==> src/rtl/tick_pkg.sv <==
// Shared definitions for the tick receiver: state encoding, default parameters
// and the saturating increment used by the interval counter.
package tick_pkg;

    localparam int          CNT_W                  = 24;
    localparam logic [23:0] CNT_MAX                = 24'hFFFFFF;
    localparam int          DEF_SYNC_STAGES        = 2;
    localparam logic [23:0] DEF_TIMEOUT_CYCLES     = 24'd3000000;
    localparam int          DEF_LOCK_EDGES         = 4;

    typedef enum logic [1:0] {
        ST_UNLOCKED = 2'd0,
        ST_LOCKING  = 2'd1,
        ST_LOCKED   = 2'd2
    } tick_state_t;

    function automatic logic [CNT_W-1:0] sat_inc(input logic [CNT_W-1:0] v);
        return (v == CNT_MAX) ? CNT_MAX : v + 1'b1;
    endfunction

endpackage

==> src/rtl/sync_ff.sv <==
// Multi-stage flop synchronizer for a single asynchronous level into clk_input.
module sync_ff #(
    parameter int STAGES = 2
) (
    input  logic clk_input,
    input  logic rst_n,
    input  logic d,
    output logic q
);

    logic [STAGES-1:0] stage;

    // NOTE: sequential state always uses non-blocking assignment so every flop
    // samples the pre-edge value of its neighbour, giving a true shift chain.
    always_ff @(posedge clk_input or negedge rst_n) begin
        if (!rst_n) begin
            stage <= '0;
        end else begin
            stage <= {stage[STAGES-2:0], d};
        end
    end

    assign q = stage[STAGES-1];

endmodule

==> src/rtl/tick_receiver.sv <==
// Receives an asynchronous toggling tick clock: synchronizes it, strobes its
// edges, measures the half period, detects silence and tracks frequency lock.
module tick_receiver
    import tick_pkg::*;
#(
    parameter int          SYNC_STAGES    = DEF_SYNC_STAGES,
    parameter logic [23:0] TIMEOUT_CYCLES = DEF_TIMEOUT_CYCLES,
    parameter int          LOCK_EDGES     = DEF_LOCK_EDGES
) (
    input  logic             clk_input,
    input  logic             rst_n,
    input  logic             slow_clk_in,
    output logic             tick_rise,
    output logic             tick_fall,
    output logic [CNT_W-1:0] half_period,
    output logic             locked,
    output logic             timeout
);

    localparam logic [3:0] LOCK_CNT = 4'(LOCK_EDGES);

    logic             sync_q;
    logic             hist_q;
    logic             edge_seen;
    logic             timeout_hit;
    logic [CNT_W-1:0] interval_cnt;
    tick_state_t      state, state_next;
    logic [3:0]       edge_cnt, edge_cnt_next;

    sync_ff #(.STAGES(SYNC_STAGES)) u_sync (
        .clk_input (clk_input),
        .rst_n     (rst_n),
        .d         (slow_clk_in),
        .q         (sync_q)
    );

    assign edge_seen   = sync_q ^ hist_q;
    // An edge in the same cycle as the silence limit wins; no timeout then.
    assign timeout_hit = !edge_seen && (interval_cnt == TIMEOUT_CYCLES - 24'd1);

    always_ff @(posedge clk_input or negedge rst_n) begin
        if (!rst_n) begin
            hist_q       <= 1'b0;
            tick_rise    <= 1'b0;
            tick_fall    <= 1'b0;
            timeout      <= 1'b0;
            half_period  <= '0;
            interval_cnt <= '0;
        end else begin
            hist_q    <= sync_q;
            tick_rise <= edge_seen &  sync_q;
            tick_fall <= edge_seen & ~sync_q;
            timeout   <= timeout_hit;
            if (edge_seen) begin
                half_period  <= sat_inc(interval_cnt);
                interval_cnt <= '0;
            end else if (timeout_hit) begin
                interval_cnt <= '0;
            end else begin
                interval_cnt <= sat_inc(interval_cnt);
            end
        end
    end

    always_ff @(posedge clk_input or negedge rst_n) begin
        if (!rst_n) begin
            state    <= ST_UNLOCKED;
            edge_cnt <= '0;
            locked   <= 1'b0;
        end else begin
            state    <= state_next;
            edge_cnt <= edge_cnt_next;
            locked   <= (state == ST_LOCKED);
        end
    end

    // NOTE: both outputs get a default before any branch, so no path leaves
    // them unassigned and no latch is inferred.
    always_comb begin
        state_next    = state;
        edge_cnt_next = edge_cnt;
        if (timeout_hit) begin
            state_next    = ST_UNLOCKED;
            edge_cnt_next = '0;
        end else if (edge_seen) begin
            unique case (state)
                ST_UNLOCKED: begin
                    edge_cnt_next = 4'd1;
                    state_next    = (LOCK_CNT == 4'd1) ? ST_LOCKED : ST_LOCKING;
                end
                ST_LOCKING: begin
                    edge_cnt_next = edge_cnt + 4'd1;
                    if (edge_cnt_next >= LOCK_CNT) begin
                        state_next = ST_LOCKED;
                    end
                end
                ST_LOCKED: begin
                    edge_cnt_next = LOCK_CNT;
                end
                default: begin
                    state_next    = ST_UNLOCKED;
                    edge_cnt_next = '0;
                end
            endcase
        end
    end

endmodule

==> config.mk <==
export PLATFORM = ihp-sg13g2
export DESIGN_NAME = tick_receiver
export DESIGN_NICKNAME = d
export VERILOG_FILES = /design/src/rtl/tick_pkg.sv /design/src/rtl/sync_ff.sv /design/src/rtl/tick_receiver.sv
export SDC_FILE = /design/constraint.sdc
export NUM_CORES = 1
export LEC_CHECK = 0
export BUFFER_PORTS_ARGS = -buffer_cell sg13g2_buf_4
export CAP_MARGIN = 20
export CORE_MARGIN = 25
export CORE_UTILIZATION = 30
export CTS_CLUSTER_DIAMETER = 40
export CTS_CLUSTER_SIZE = 5
export DETAILED_ROUTE_END_ITERATION = 7
export GPL_TIMING_DRIVEN = 0
export MAX_ROUTING_LAYER = Metal4
export PLACE_DENSITY = 0.56
export RECOVER_POWER = 50
export SLEW_MARGIN = 20
export SYNTH_ARGS = -nofsm -noshare
export SYNTH_HDL_FRONTEND = slang
export SYNTH_HIERARCHICAL = 1
export SYNTH_SLANG_ARGS = --single-unit
==> constraint.sdc <==
create_clock -name clk_input -period 2.5 [get_ports clk_input]
set_input_delay 0.125 -clock clk_input [delete_from_list [all_inputs] [get_ports clk_input]]
set_output_delay 0.125 -clock clk_input [all_outputs]
set_load 0.005 [all_outputs]
# --- Yosys cells after proc, flatten, opt, wreduce, memory -nomap -nowiden ---
# Cells that the tools add are included.
totals:
  reg_bits: 61
  in_bits: 3
  wordCells: 38
classes:
  n_eq_ne: 6
  bitwise: 4
  n_reduce_logical: 5
  mux: 10
  n_lt_le_gt_ge: 1
  addsub: 2
ops:
  columns: ["operator", "count"]
  rows:
  - ["$mux W24", 3]
  - ["$add A24 B1 Y24 const B", 1]
  - ["$eq A24 B22 Y1 const B", 1]
  - ["$eq A24 B24 Y1 const B", 1]
  - ["$pmux W4 S3", 1]
  - ["$mux W4", 2]
  - ["$mux W2", 3]
  - ["$pmux W2 S3", 1]
  - ["$add A4 B1 Y4 const B", 1]
  - ["$ge A4 B3 Y1 const B", 1]
  - ["$ne A3 B3 Y1 const B", 1]
  - ["$reduce_and A3 Y1", 1]
  - ["$and A1 B1 Y1", 2]
  - ["$eq A2 B1 Y1 const B", 1]
  - ["$eq A2 B2 Y1 const B", 1]
  - ["$logic_not A2 Y1", 1]
  - ["$ne A2 B2 Y1 const B", 1]
  - ["$reduce_bool A2 Y1", 1]
  - ["$logic_and A1 B1 Y1", 1]
  - ["$logic_not A1 Y1", 1]
  - ["$not A1 Y1", 1]
  - ["$xor A1 B1 Y1", 1]

# --- Logic depth before layout (Yosys ltp) ---
# Gate-level depths: netlist of run 1.
depth:
  word_depth: 6
  mapped_depth: 7

# --- Cells and area by module ---
# Netlist of run 1, hierarchy kept.
by_module_without_submodules:
  columns: ["module", "cells_each", "n_inst", "area_per_inst_um2"]
  rows:
  - ["tick_receiver", 275, 1, 4998.4]
  - ["sync_ff", 2, 1, 98.0]

==> results of run 1 <==
==> kinds of logic (layout without fill, tap and decap cells) <==
logic type | Yosys count | count (layout) | share of synthesized area [%]
compound gates | 45 | 45 | 8.61
xor+xnor | 18 | 18 | 5.13
simple gates | 112 | 112 | 19.0
buf+inv | 29 | 100 | 4.34
mux | 12 | 12 | 4.27
flops | 61 | 61 | 58.6
==> critical path, cell delays in order (launching register included) <==
cell	delay, ns
sg13g2_dfrbpq_1	0.23
sg13g2_nand4_1	0.22
sg13g2_nor4_2	0.34
sg13g2_nand4_1	0.17
sg13g2_buf_4	0.12
sg13g2_buf_1	0.14
sg13g2_buf_4	0.12
sg13g2_buf_1	0.16
sg13g2_a21oi_1	0.09
==> registers in the layout (all words and copies together), names as in the netlist <==
signal,cells
half_period,24
interval_cnt,24
edge_cnt,4
state,2
u_sync/stage,2
hist_q,1
locked,1
tick_fall,1
tick_rise,1
timeout,1
==> repair_timing <==
action                                 CTS  global route
setup buffers                            0             0
hold buffers                             1             0
endpoints found under the hold margin    1             0
==> layer usage <==
layer,part of all wire (%),track usage (%),up-vias
Metal1,-,-,1139
Metal2,52,9.85,951
Metal3,46,6.85,36
Metal4,1.8,0,0
Metal5,0,-,-
==> cell usage after synthesis, types with 2 or more instances <==
cell type	n
sg13g2_mux2_1	12
sg13g2_o21ai_1	6
sg13g2_nand3_1	9
sg13g2_buf_4	3
sg13g2_nor2_1	36
sg13g2_a21o_1	5
sg13g2_nor3_1	5
sg13g2_and4_1	4
sg13g2_xor2_1	10
sg13g2_dfrbpq_1	61
sg13g2_nand4_1	7
sg13g2_xnor2_1	8
sg13g2_a22oi_1	7
sg13g2_inv_1	16
sg13g2_or2_1	2
sg13g2_nor4_1	8
sg13g2_a21oi_1	27
sg13g2_buf_1	8
sg13g2_nand2b_1	4
sg13g2_nor2b_1	6
sg13g2_and2_1	4
sg13g2_nand2_1	25
==> final cells by class <==
cell class / count / share of cell area (%)
buffer: 13 / 2.20
clock buffer: 17 / 6.43
timing repair buffer: 51 / 9.68
sequential: 61 / 49.0
multi-input combinational: 187 / 31.0
clock inverter: 3 / 0.268
inverter: 16 / 1.43
==> final timing paths <==
path / startpoint / end / depth (start not counted)
hold reg to reg: u_sync/stage[0] / u_sync/stage[1] / 0
setup reg to reg: interval_cnt[0] / interval_cnt[9] / 8
min in group clk_input: u_sync/stage[0] / u_sync/stage[1] / 0
max in group asynchronous: rst_n / interval_cnt[14] / 4
setup / recovery: interval_cnt[0] / interval_cnt[9] / 8
hold / removal: rst_n / interval_cnt[23] / 2
==> report_power, final <==
group / switching (mW) / internal (mW) / total (mW)
Sequential: 0.0433 / 1.44 / 1.49
Clock: 0.276 / 0.485 / 0.761
Combinational: 0.115 / 0.117 / 0.232
==> through the flow <==
step | hold WS (ns) | std cells | util [%]
floorplan | 0.157 | 277 | -
global placement | 0.185 | 307 | 33.2
detailed placement | 0.184 | 327 | 34.1
CTS | 0.136 | 348 | 36.6
global route | 0.158 | 348 | 36.6
finish | 0.140 | 348 | 36.6
==> flow_summary_export.csv, run 1 <==
group,metric,value,unit
pwr,pwr_cell_area,407,nW/um^2
pwr,report.power.total,2.48,mW
sta,timing.final.setup_violations,0,
sta,layout_setup_ws,0.766,ns
sta,min_period,1.73,ns
cts,post_cts_resize_count,0,
routing,drt_first_iter_violations,88,
sta,drv_fanout,1,
yosys,synthDominantCellAreaShare,58.6,%
global_route,first_global_vias,2329,
yosys,syn_area_per_cell,18.4,sq um
routing,wl_per_cell,26.4,um
routing,drcViolationCount,0,
die,die_h,180,um
status,failed_checks,"fanout limit",
die,num_tap_cells,0,
yosys,yosys_warnings,4,
yosys,yosys.cell_types.count,26,
sta,worst_margin_slew,0.306,ns
place,portBuffers,30,
cts,cts.clk_slew.worst_paths,0.03,ns
critical_path,setup.worst_path.end_class,"register",
cts,clock_tree.buffer_depth,2,
status,status,"finished, violations left",
pwr,power_leakage,688,nW
pwr,vdd_ir_drop_max,6.73,mV
place,place_congestion,0.558,
sta,timing_hold_violations_final,0,
final_layout,antenna_cells_inserted,0,
final_layout,multi_input_comb_area,1890,sq um
yosys,ys_ff_latch,61,
routing,wirelength_metal2,4810,um
yosys,postSynthNetCount,280,
critical_path,rrSetupSlack,0.77,ns
global_route,grt_max_degree,17,
final_layout,final_layout_size_suffix_gt1_share,12.6,%
cts,insertion_delay,0.33,ns
sta,unrepaired_setup_endpoints_after_global_routing,"no",
critical_path,critical_path_peak_fanout,8,
yosys,sequential_to_total_area_share_from_yosys_stat,58.6,%
critical_path,worstPathArrival,1.93,ns
critical_path,required,2.70,ns
die,die_w,180,um
sta,worst_slew_margin_rel,87.8,%
final_layout,syn2layout_area_growth,19.6,%
yosys,cell_taking_the_most_area_after_synthesis,"sg13g2_dfrbpq_1",
sta,fmax,0.577,GHz
yosys,synth.top_cells.by_area,"sg13g2_dfrbpq_1 (59%), sg13g2_nor2_1 (5.1%), sg13g2_a21oi_1 (4.8%)",
routing,metal4_layer_wire_length_in_the_routed_design,162,um
routing,drt-total-wl,9200,um
die,starting_density_of_the_core,30.6,%
place,preCtsSetupSlack,0.782,ns
global_route,grt_first_pass_wirelength,15000,um
yosys,synth_top_flop_cell,"sg13g2_dfrbpq_1",
routing,metal3RoutedLength,4230,um
final_layout,n_fill_cell,1069,
critical_path,startpoint_type,"register",
cts,clock-sinks,61,
die,core_area,16700,sq um
yosys,syn-cell-area,5100,sq um
die,num_ports,31,
final_layout,design.final.nets,350,
global_route,grt_antenna_before_repair,0,
routing,route.vias.total,2126,
cts,cts_inserted_buffers,17,
die,placement_rows,34,
final_layout,most_common_cell_after_layout_fill_and_taps_aside,"sg13g2_dfrbpq_1",
routing,drt_first_pass_iters,4,
final_layout,seqCellArea,2990,sq um
final_layout,design_area,6090,sq um
global_route,grt.total_usage,5.68,%
final_layout,layout.cells.most_common_list,"sg13g2_dfrbpq_1 (61), sg13g2_nor2_1 (36), sg13g2_buf_1 (29)",
cts,htree_levels,4,
cts,clockRootBuffer,"sg13g2_buf_4",
place,placedInstanceArea,5680,sq um
critical_path,crit_type,"register to register",
place,hpwl,7010,um
cts,tritoncts_clock_tree,"built",
sta,final.setup.tns,0,ns
sta,timing_max_transition_violations_final,0,
job,max_cap_violations,0,
routing,routed_via_density,6.11,
sta,finClkSkew,0.00586,ns
sta,final.period_utilization,69.4,%
die,design.die.area,32500,sq um
yosys,netlist_instances,277,
routing,final_antenna_net_count,0,
global_route,grt.overflow.total,0,
hold_path,hold_class,"input port to asynchronous set/reset pin",
Power figures use the tool's default switching activity.
==> run 2, diff against run 1 <==
==> constraint.sdc (replaced) <==
create_clock -name clk_input -period 1.67 [get_ports clk_input]
set_input_delay 0.0835 -clock clk_input [delete_from_list [all_inputs] [get_ports clk_input]]
set_output_delay 0.0835 -clock clk_input [all_outputs]
set_load 0.005 [all_outputs]
==> flow_summary_export.csv, run 2 (synthesis results as in run 1) <==
group,metric,value,unit
sta,min_period,1.55,ns
die,placement_rows,34,
cts,clockRootBuffer,"sg13g2_buf_4",
critical_path,crit_type,"register to register",
place,preCtsSetupSlack,-0.0476,ns
die,num_ports,31,
pwr,intPower,3.06,mW
cts,clock-sinks,61,
die,die_w,180,um
critical_path,startpoint_type,"register",
routing,drt_first_iter_violations,98,
cts,insertion_delay,0.33,ns
routing,route.vias.total,2124,
cts,htree_levels,4,
die,die_h,180,um
routing,wl_per_cell,26.4,um
routing,drcViolationCount,0,
place,portBuffers,30,
place,place_inst,327,
sta,unrepaired_setup_endpoints_after_global_routing,"no",
pwr,p_sw,0.651,mW
die,core_area,16700,sq um
pwr,pwr_cell_area,607,nW/um^2
critical_path,required,1.87,ns
critical_path,crit_buf_inv,5,
global_route,grt.overflow.total,0,
global_route,grt_antenna_before_repair,0,
routing,drt_first_pass_iters,4,
critical_path,worstPathArrival,1.75,ns
final_layout,multi_input_comb_area,1890,sq um
status,status,"finished, violations left",
sta,worst_margin_slew,0.260,ns
sta,timing_max_transition_violations_final,0,
cts,tritoncts_clock_tree,"built",
final_layout,antenna_cells_inserted,0,
final_layout,layout.cells.most_common_list,"sg13g2_dfrbpq_1 (61), sg13g2_nor2_1 (35), sg13g2_buf_1 (27), sg13g2_a21oi_1 (27), sg13g2_nand2_1 (25)",
cts,cts_inserted_buffers,17,
sta,drv_fanout,1,
routing,final_antenna_net_count,0,
global_route,grt_max_degree,17,
sta,layout_setup_ws,0.119,ns
critical_path,path_cells,"nand4_1 > buf_2 > nor4_2 > nand4_1 > buf_4 > buf_1 > buf_4 > buf_1 > a21oi_1",
pwr,power.combinational.fraction,9.4,%
place,place_congestion,0.558,
job,max_cap_violations,0,
status,failed_checks,"fanout limit",
cts,cts.clk_slew.worst_paths,0.03,ns
critical_path,cpPeakStageDelay,0.24,ns
critical_path,timing.critical_path.slowest_stage_cell,"sg13g2_dfrbpq_1",
final_layout,design_area,6120,sq um
die,num_tap_cells,0,
final_layout,layout_top_registers,"half_period (24), interval_cnt (24), edge_cnt (4)",
place,placedInstanceArea,5680,sq um
cts,clock_tree.buffer_depth,2,
global_route,grt.total_usage,5.70,%
critical_path,critical_path_peak_fanout,8,
sta,fmax,0.645,GHz
global_route,grt_first_pass_wirelength,15100,um
pwr,power.share.sequential,59.9,%
routing,drt-total-wl,9250,um
final_layout,final_layout_size_suffix_gt1_share,14.0,%
pwr,sw_share,17.6,%
die,design.die.area,32500,sq um
sta,final.period_utilization,92.9,%
global_route,first_global_vias,2333,
sta,timing.final.setup_violations,0,
die,starting_density_of_the_core,30.6,%
pwr,power_leakage,687,nW
final_layout,layout.cells.non_filler,350,
sta,finClkSkew,0.00622,ns
sta,timing_hold_violations_final,0,
critical_path,cp_top_family,"buffers and inverters",
final_layout,syn2layout_area_growth,20.1,%
hold_path,hold_class,"input port to asynchronous set/reset pin",
final_layout,final_core_util,36.7,%
final_layout,most_common_cell_after_layout_fill_and_taps_aside,"sg13g2_dfrbpq_1",
pwr,power_frac_clock,30.7,%
routing,routed_via_density,6.07,
sta,final.setup.tns,0,ns
final_layout,n_fill_cell,1067,
place,hpwl,7010,um
critical_path,setup.worst_path.end_class,"register",
pwr,vdd_ir_drop_max,10.1,mV
final_layout,seqCellArea,2990,sq um
final_layout,design.final.nets,352,
sta,worst_slew_margin_rel,89.6,%
==> run 2: changes by cell type in the layout (fill, tap and decap cells not counted), sizes merged <==
cell,change
buf,+2
==> run 2: metrics by stage <==
stage	total power, mW	hold slack [ns]
after global placement	2.59	0.176
after CTS	3.76	0.0943
after detailed placement	2.60	0.176
after global routing	3.88	0.115
after floorplan	2.42	0.116
final	3.71	0.0988
==> run 2: final cells by class <==
cell class | instances | share of cell area, %
Timing Repair Buffer | 53 | 9.96
Inverter | 16 | 1.42
Clock inverter | 3 | 0.267
Buffer | 13 | 2.22
Multi-Input combinational cell | 187 | 30.9
Sequential cell | 61 | 48.8
Clock buffer | 17 | 6.40
==> run 2: power by group through the flow <==
stage / registers [mW] / clock network, mW / logic (mW)
5_1_grt: 2.24 / 1.24 / 0.400
2_1_floorplan: 2.23 / 0 / 0.188
3_3_place_gp: 2.24 / 0 / 0.344
3_5_place_dp: 2.24 / 0 / 0.357
4_1_cts: 2.23 / 1.17 / 0.363
6_report: 2.22 / 1.14 / 0.348
==> run 2: worst register-to-register path, stage by stage, from the launching register on <==
cell             delay [ns]
sg13g2_dfrbpq_1        0.24
sg13g2_nand4_1         0.12
sg13g2_buf_2           0.11
sg13g2_nor4_2          0.18
sg13g2_nand4_1         0.15
sg13g2_buf_4           0.12
sg13g2_buf_1           0.14
sg13g2_buf_4           0.12
sg13g2_buf_1           0.16
sg13g2_a21oi_1         0.09
==> run 2: metal layers <==
layer	GRT usage [%]	wire length, um	up-vias
Metal5	-	0	-
Metal4	0	109	0
Metal3	6.86	4220	27
Metal2	9.90	4910	954
Metal1	-	-	1143
==> run 2: path summary, 6_finish.rpt <==
check,slack [ns],startpoint,end,depth (start not counted)
max,0.12,interval_cnt[0],interval_cnt[9],9
min,0.1,rst_n,interval_cnt[23],2
max reg2reg,0.12,interval_cnt[0],interval_cnt[9],9
min reg2reg,0.19,u_sync/stage[0],u_sync/stage[1],0
max in group asynchronous,0.96,rst_n,interval_cnt[14],4
min in group clk_input,0.19,u_sync/stage[0],u_sync/stage[1],0
==> run 2: repair_timing <==
item / 4_1_cts / 5_1_grt
gates cloned: 0 / 0
gates resized for setup: 1 / 3
endpoints found under the hold margin: 1 / 0
hold buffers: 1 / 0
pin swaps: 1 / 1
setup buffers: 1 / 1
endpoints found under the setup margin: 12 / 20
==> run 3, diff against run 2 <==
--- a/config.mk
+++ b/config.mk
@@ -7,6 +7,7 @@
 export LEC_CHECK = 0
 export BUFFER_PORTS_ARGS = -buffer_cell sg13g2_buf_4
 export CAP_MARGIN = 20
+export CORE_ASPECT_RATIO = 1.5
 export CORE_MARGIN = 25
 export CORE_UTILIZATION = 30
 export CTS_CLUSTER_DIAMETER = 40
==> flow_summary_export.csv, run 3 (synthesis results as in run 1) <==
group,metric,value,unit
die,num_tap_cells,0,
critical_path,path_cells,"nand4_1 > buf_1 > nor4_2 > nand4_1 > buf_4 > buf_1 > buf_4 > buf_2 > a21oi_1",
sta,timing_max_transition_violations_final,0,
cts,cts_inserted_buffers,17,
global_route,grt.overflow.total,0,
sta,drv_fanout,1,
critical_path,startpoint_type,"register",
die,design.die.area,32800,sq um
global_route,first_global_vias,2237,
sta,timing.final.setup_violations,0,
final_layout,antenna_cells_inserted,0,
sta,final.period_utilization,91.9,%
sta,min_period,1.54,ns
job,max_cap_violations,0,
status,failed_checks,"fanout limit",
cts,cts.clk_slew.worst_paths,0.03,ns
place,hpwl,7330,um
cts,clock-sinks,61,
sta,timing_hold_violations_final,0,
routing,drt-total-wl,9610,um
global_route,grt.total_usage,6.08,%
final_layout,design.final.nets,353,
critical_path,crit_type,"register to register",
critical_path,setup.worst_path.end_class,"register",
final_layout,design_area,6500,sq um
critical_path,cpPeakStageDelay,0.23,ns
cts,htree_levels,4,
pwr,vdd_ir_drop_max,6.71,mV
die,starting_density_of_the_core,31.1,%
cts,clock_tree.buffer_depth,2,
die,placement_rows,41,
critical_path,worstPathArrival,1.69,ns
routing,metal3RoutedLength,3730,um
die,num_ports,31,
sta,finClkSkew,0.00373,ns
cts,insertion_delay,0.29,ns
critical_path,rrSetupSlack,0.13,ns
final_layout,layout_top_registers,"half_period (24), interval_cnt (24), edge_cnt (4)",
routing,drcViolationCount,0,
sta,worst_margin_slew,0.310,ns
global_route,grt_antenna_before_repair,0,
status,status,"finished, violations left",
final_layout,most_common_cell_after_layout_fill_and_taps_aside,"sg13g2_dfrbpq_1",
routing,routed_via_density,6.16,
final_layout,final_core_util,39.7,%
sta,worst_slew_margin_rel,87.6,%
routing,drt_first_iter_violations,83,
global_route,grt_first_pass_wirelength,15400,um
final_layout,layout.cells.most_common_list,"sg13g2_dfrbpq_1 (61), sg13g2_nor2_1 (34), sg13g2_buf_1 (27), sg13g2_a21oi_1 (27)",
critical_path,timing.critical_path.slowest_stage_cell,"sg13g2_dfrbpq_1",
pwr,power_leakage,661,nW
sta,fmax,0.651,GHz
place,preCtsSetupSlack,-0.0752,ns
critical_path,required,1.83,ns
place,place_congestion,0.586,
die,die_w,156,um
routing,drt_first_pass_iters,4,
routing,wl_per_cell,27.4,um
cts,clockRootBuffer,"sg13g2_buf_8",
place,placedInstanceArea,5680,sq um
critical_path,crit_buf_inv,5,
routing,wirelength_metal2,5720,um
global_route,grt_max_degree,17,
sta,layout_setup_ws,0.135,ns
place,portBuffers,30,
routing,metal4_layer_wire_length_in_the_routed_design,157,um
cts,tritoncts_clock_tree,"built",
die,core_area,16400,sq um
final_layout,syn2layout_area_growth,27.6,%
critical_path,critical_path_peak_fanout,8,
critical_path,cp_top_family,"buffers and inverters",
hold_path,hold_class,"register to register",
routing,route.vias.total,2163,
die,die_h,210,um
pwr,pwr_cell_area,699,nW/um^2
final_layout,final_layout_size_suffix_gt1_share,14.5,%
routing,final_antenna_net_count,0,
run 3: cell count changes in the layout (fill, tap and decap cells not counted):
cell           delta
sg13g2_buf_4      +1
sg13g2_buf_8     -15
sg13g2_nor2_2     +1
sg13g2_buf_2      -1
sg13g2_buf_16    +16
sg13g2_nor2_1     -1
run 3: layout make-up:
class                           instances  area [sq um]
Sequential cell                        61          2990
Buffer                                 13           134
Inverter                               16          87.1
Clock inverter                          3          16.3
Multi-Input combinational cell        187          1890
Fill cell                            1010          9860
Clock buffer                           17           749
Timing Repair Buffer                   54           631
run 3: report_power, final:
group          internal, mW  switching (mW)  total [mW]
Sequential             2.16          0.0637        2.22
Combinational         0.178           0.174       0.352
Clock                  1.44           0.532        1.97
run 3: worst paths after layout:
check / startpoint / endpoint / cells past startpoint
max: interval_cnt[9] / interval_cnt[3] / 9
min: u_sync/stage[0] / u_sync/stage[1] / 0
max reg2reg: interval_cnt[9] / interval_cnt[3] / 9
min reg2reg: u_sync/stage[0] / u_sync/stage[1] / 0
max in group asynchronous: rst_n / interval_cnt[3] / 4
min in group asynchronous: rst_n / interval_cnt[20] / 3
run 3: metrics by stage:
step	setup TNS [ns]	power (mW)	std cells	hold slack, ns
floorplan	0	2.42	277	0.116
global placement	0	2.58	307	0.176
detailed placement	-0.478	2.61	328	0.176
CTS	0	4.59	350	0.193
global route	-0.0120	4.71	351	0.195
finish	0	4.54	351	0.192
run 3: repair_timing:
| item | 4_1_cts | 5_1_grt |
|---|---|---|
| pin swaps | 1 | 1 |
| endpoints found under the setup margin | 8 | 18 |
| hold endpoints to repair | 1 | 0 |
| setup buffers | 1 | 1 |
| gates resized for setup | 0 | 5 |
| hold buffers | 1 | 0 |
run 3: routing by layer:
layer / global-route usage, % / part of all wire, % / up-vias
Metal1: - / - / 1147
Metal5: - / 0 / -
Metal4: 0 / 1.6 / 0
Metal3: 6.16 / 39 / 39
Metal2: 12.1 / 60 / 977
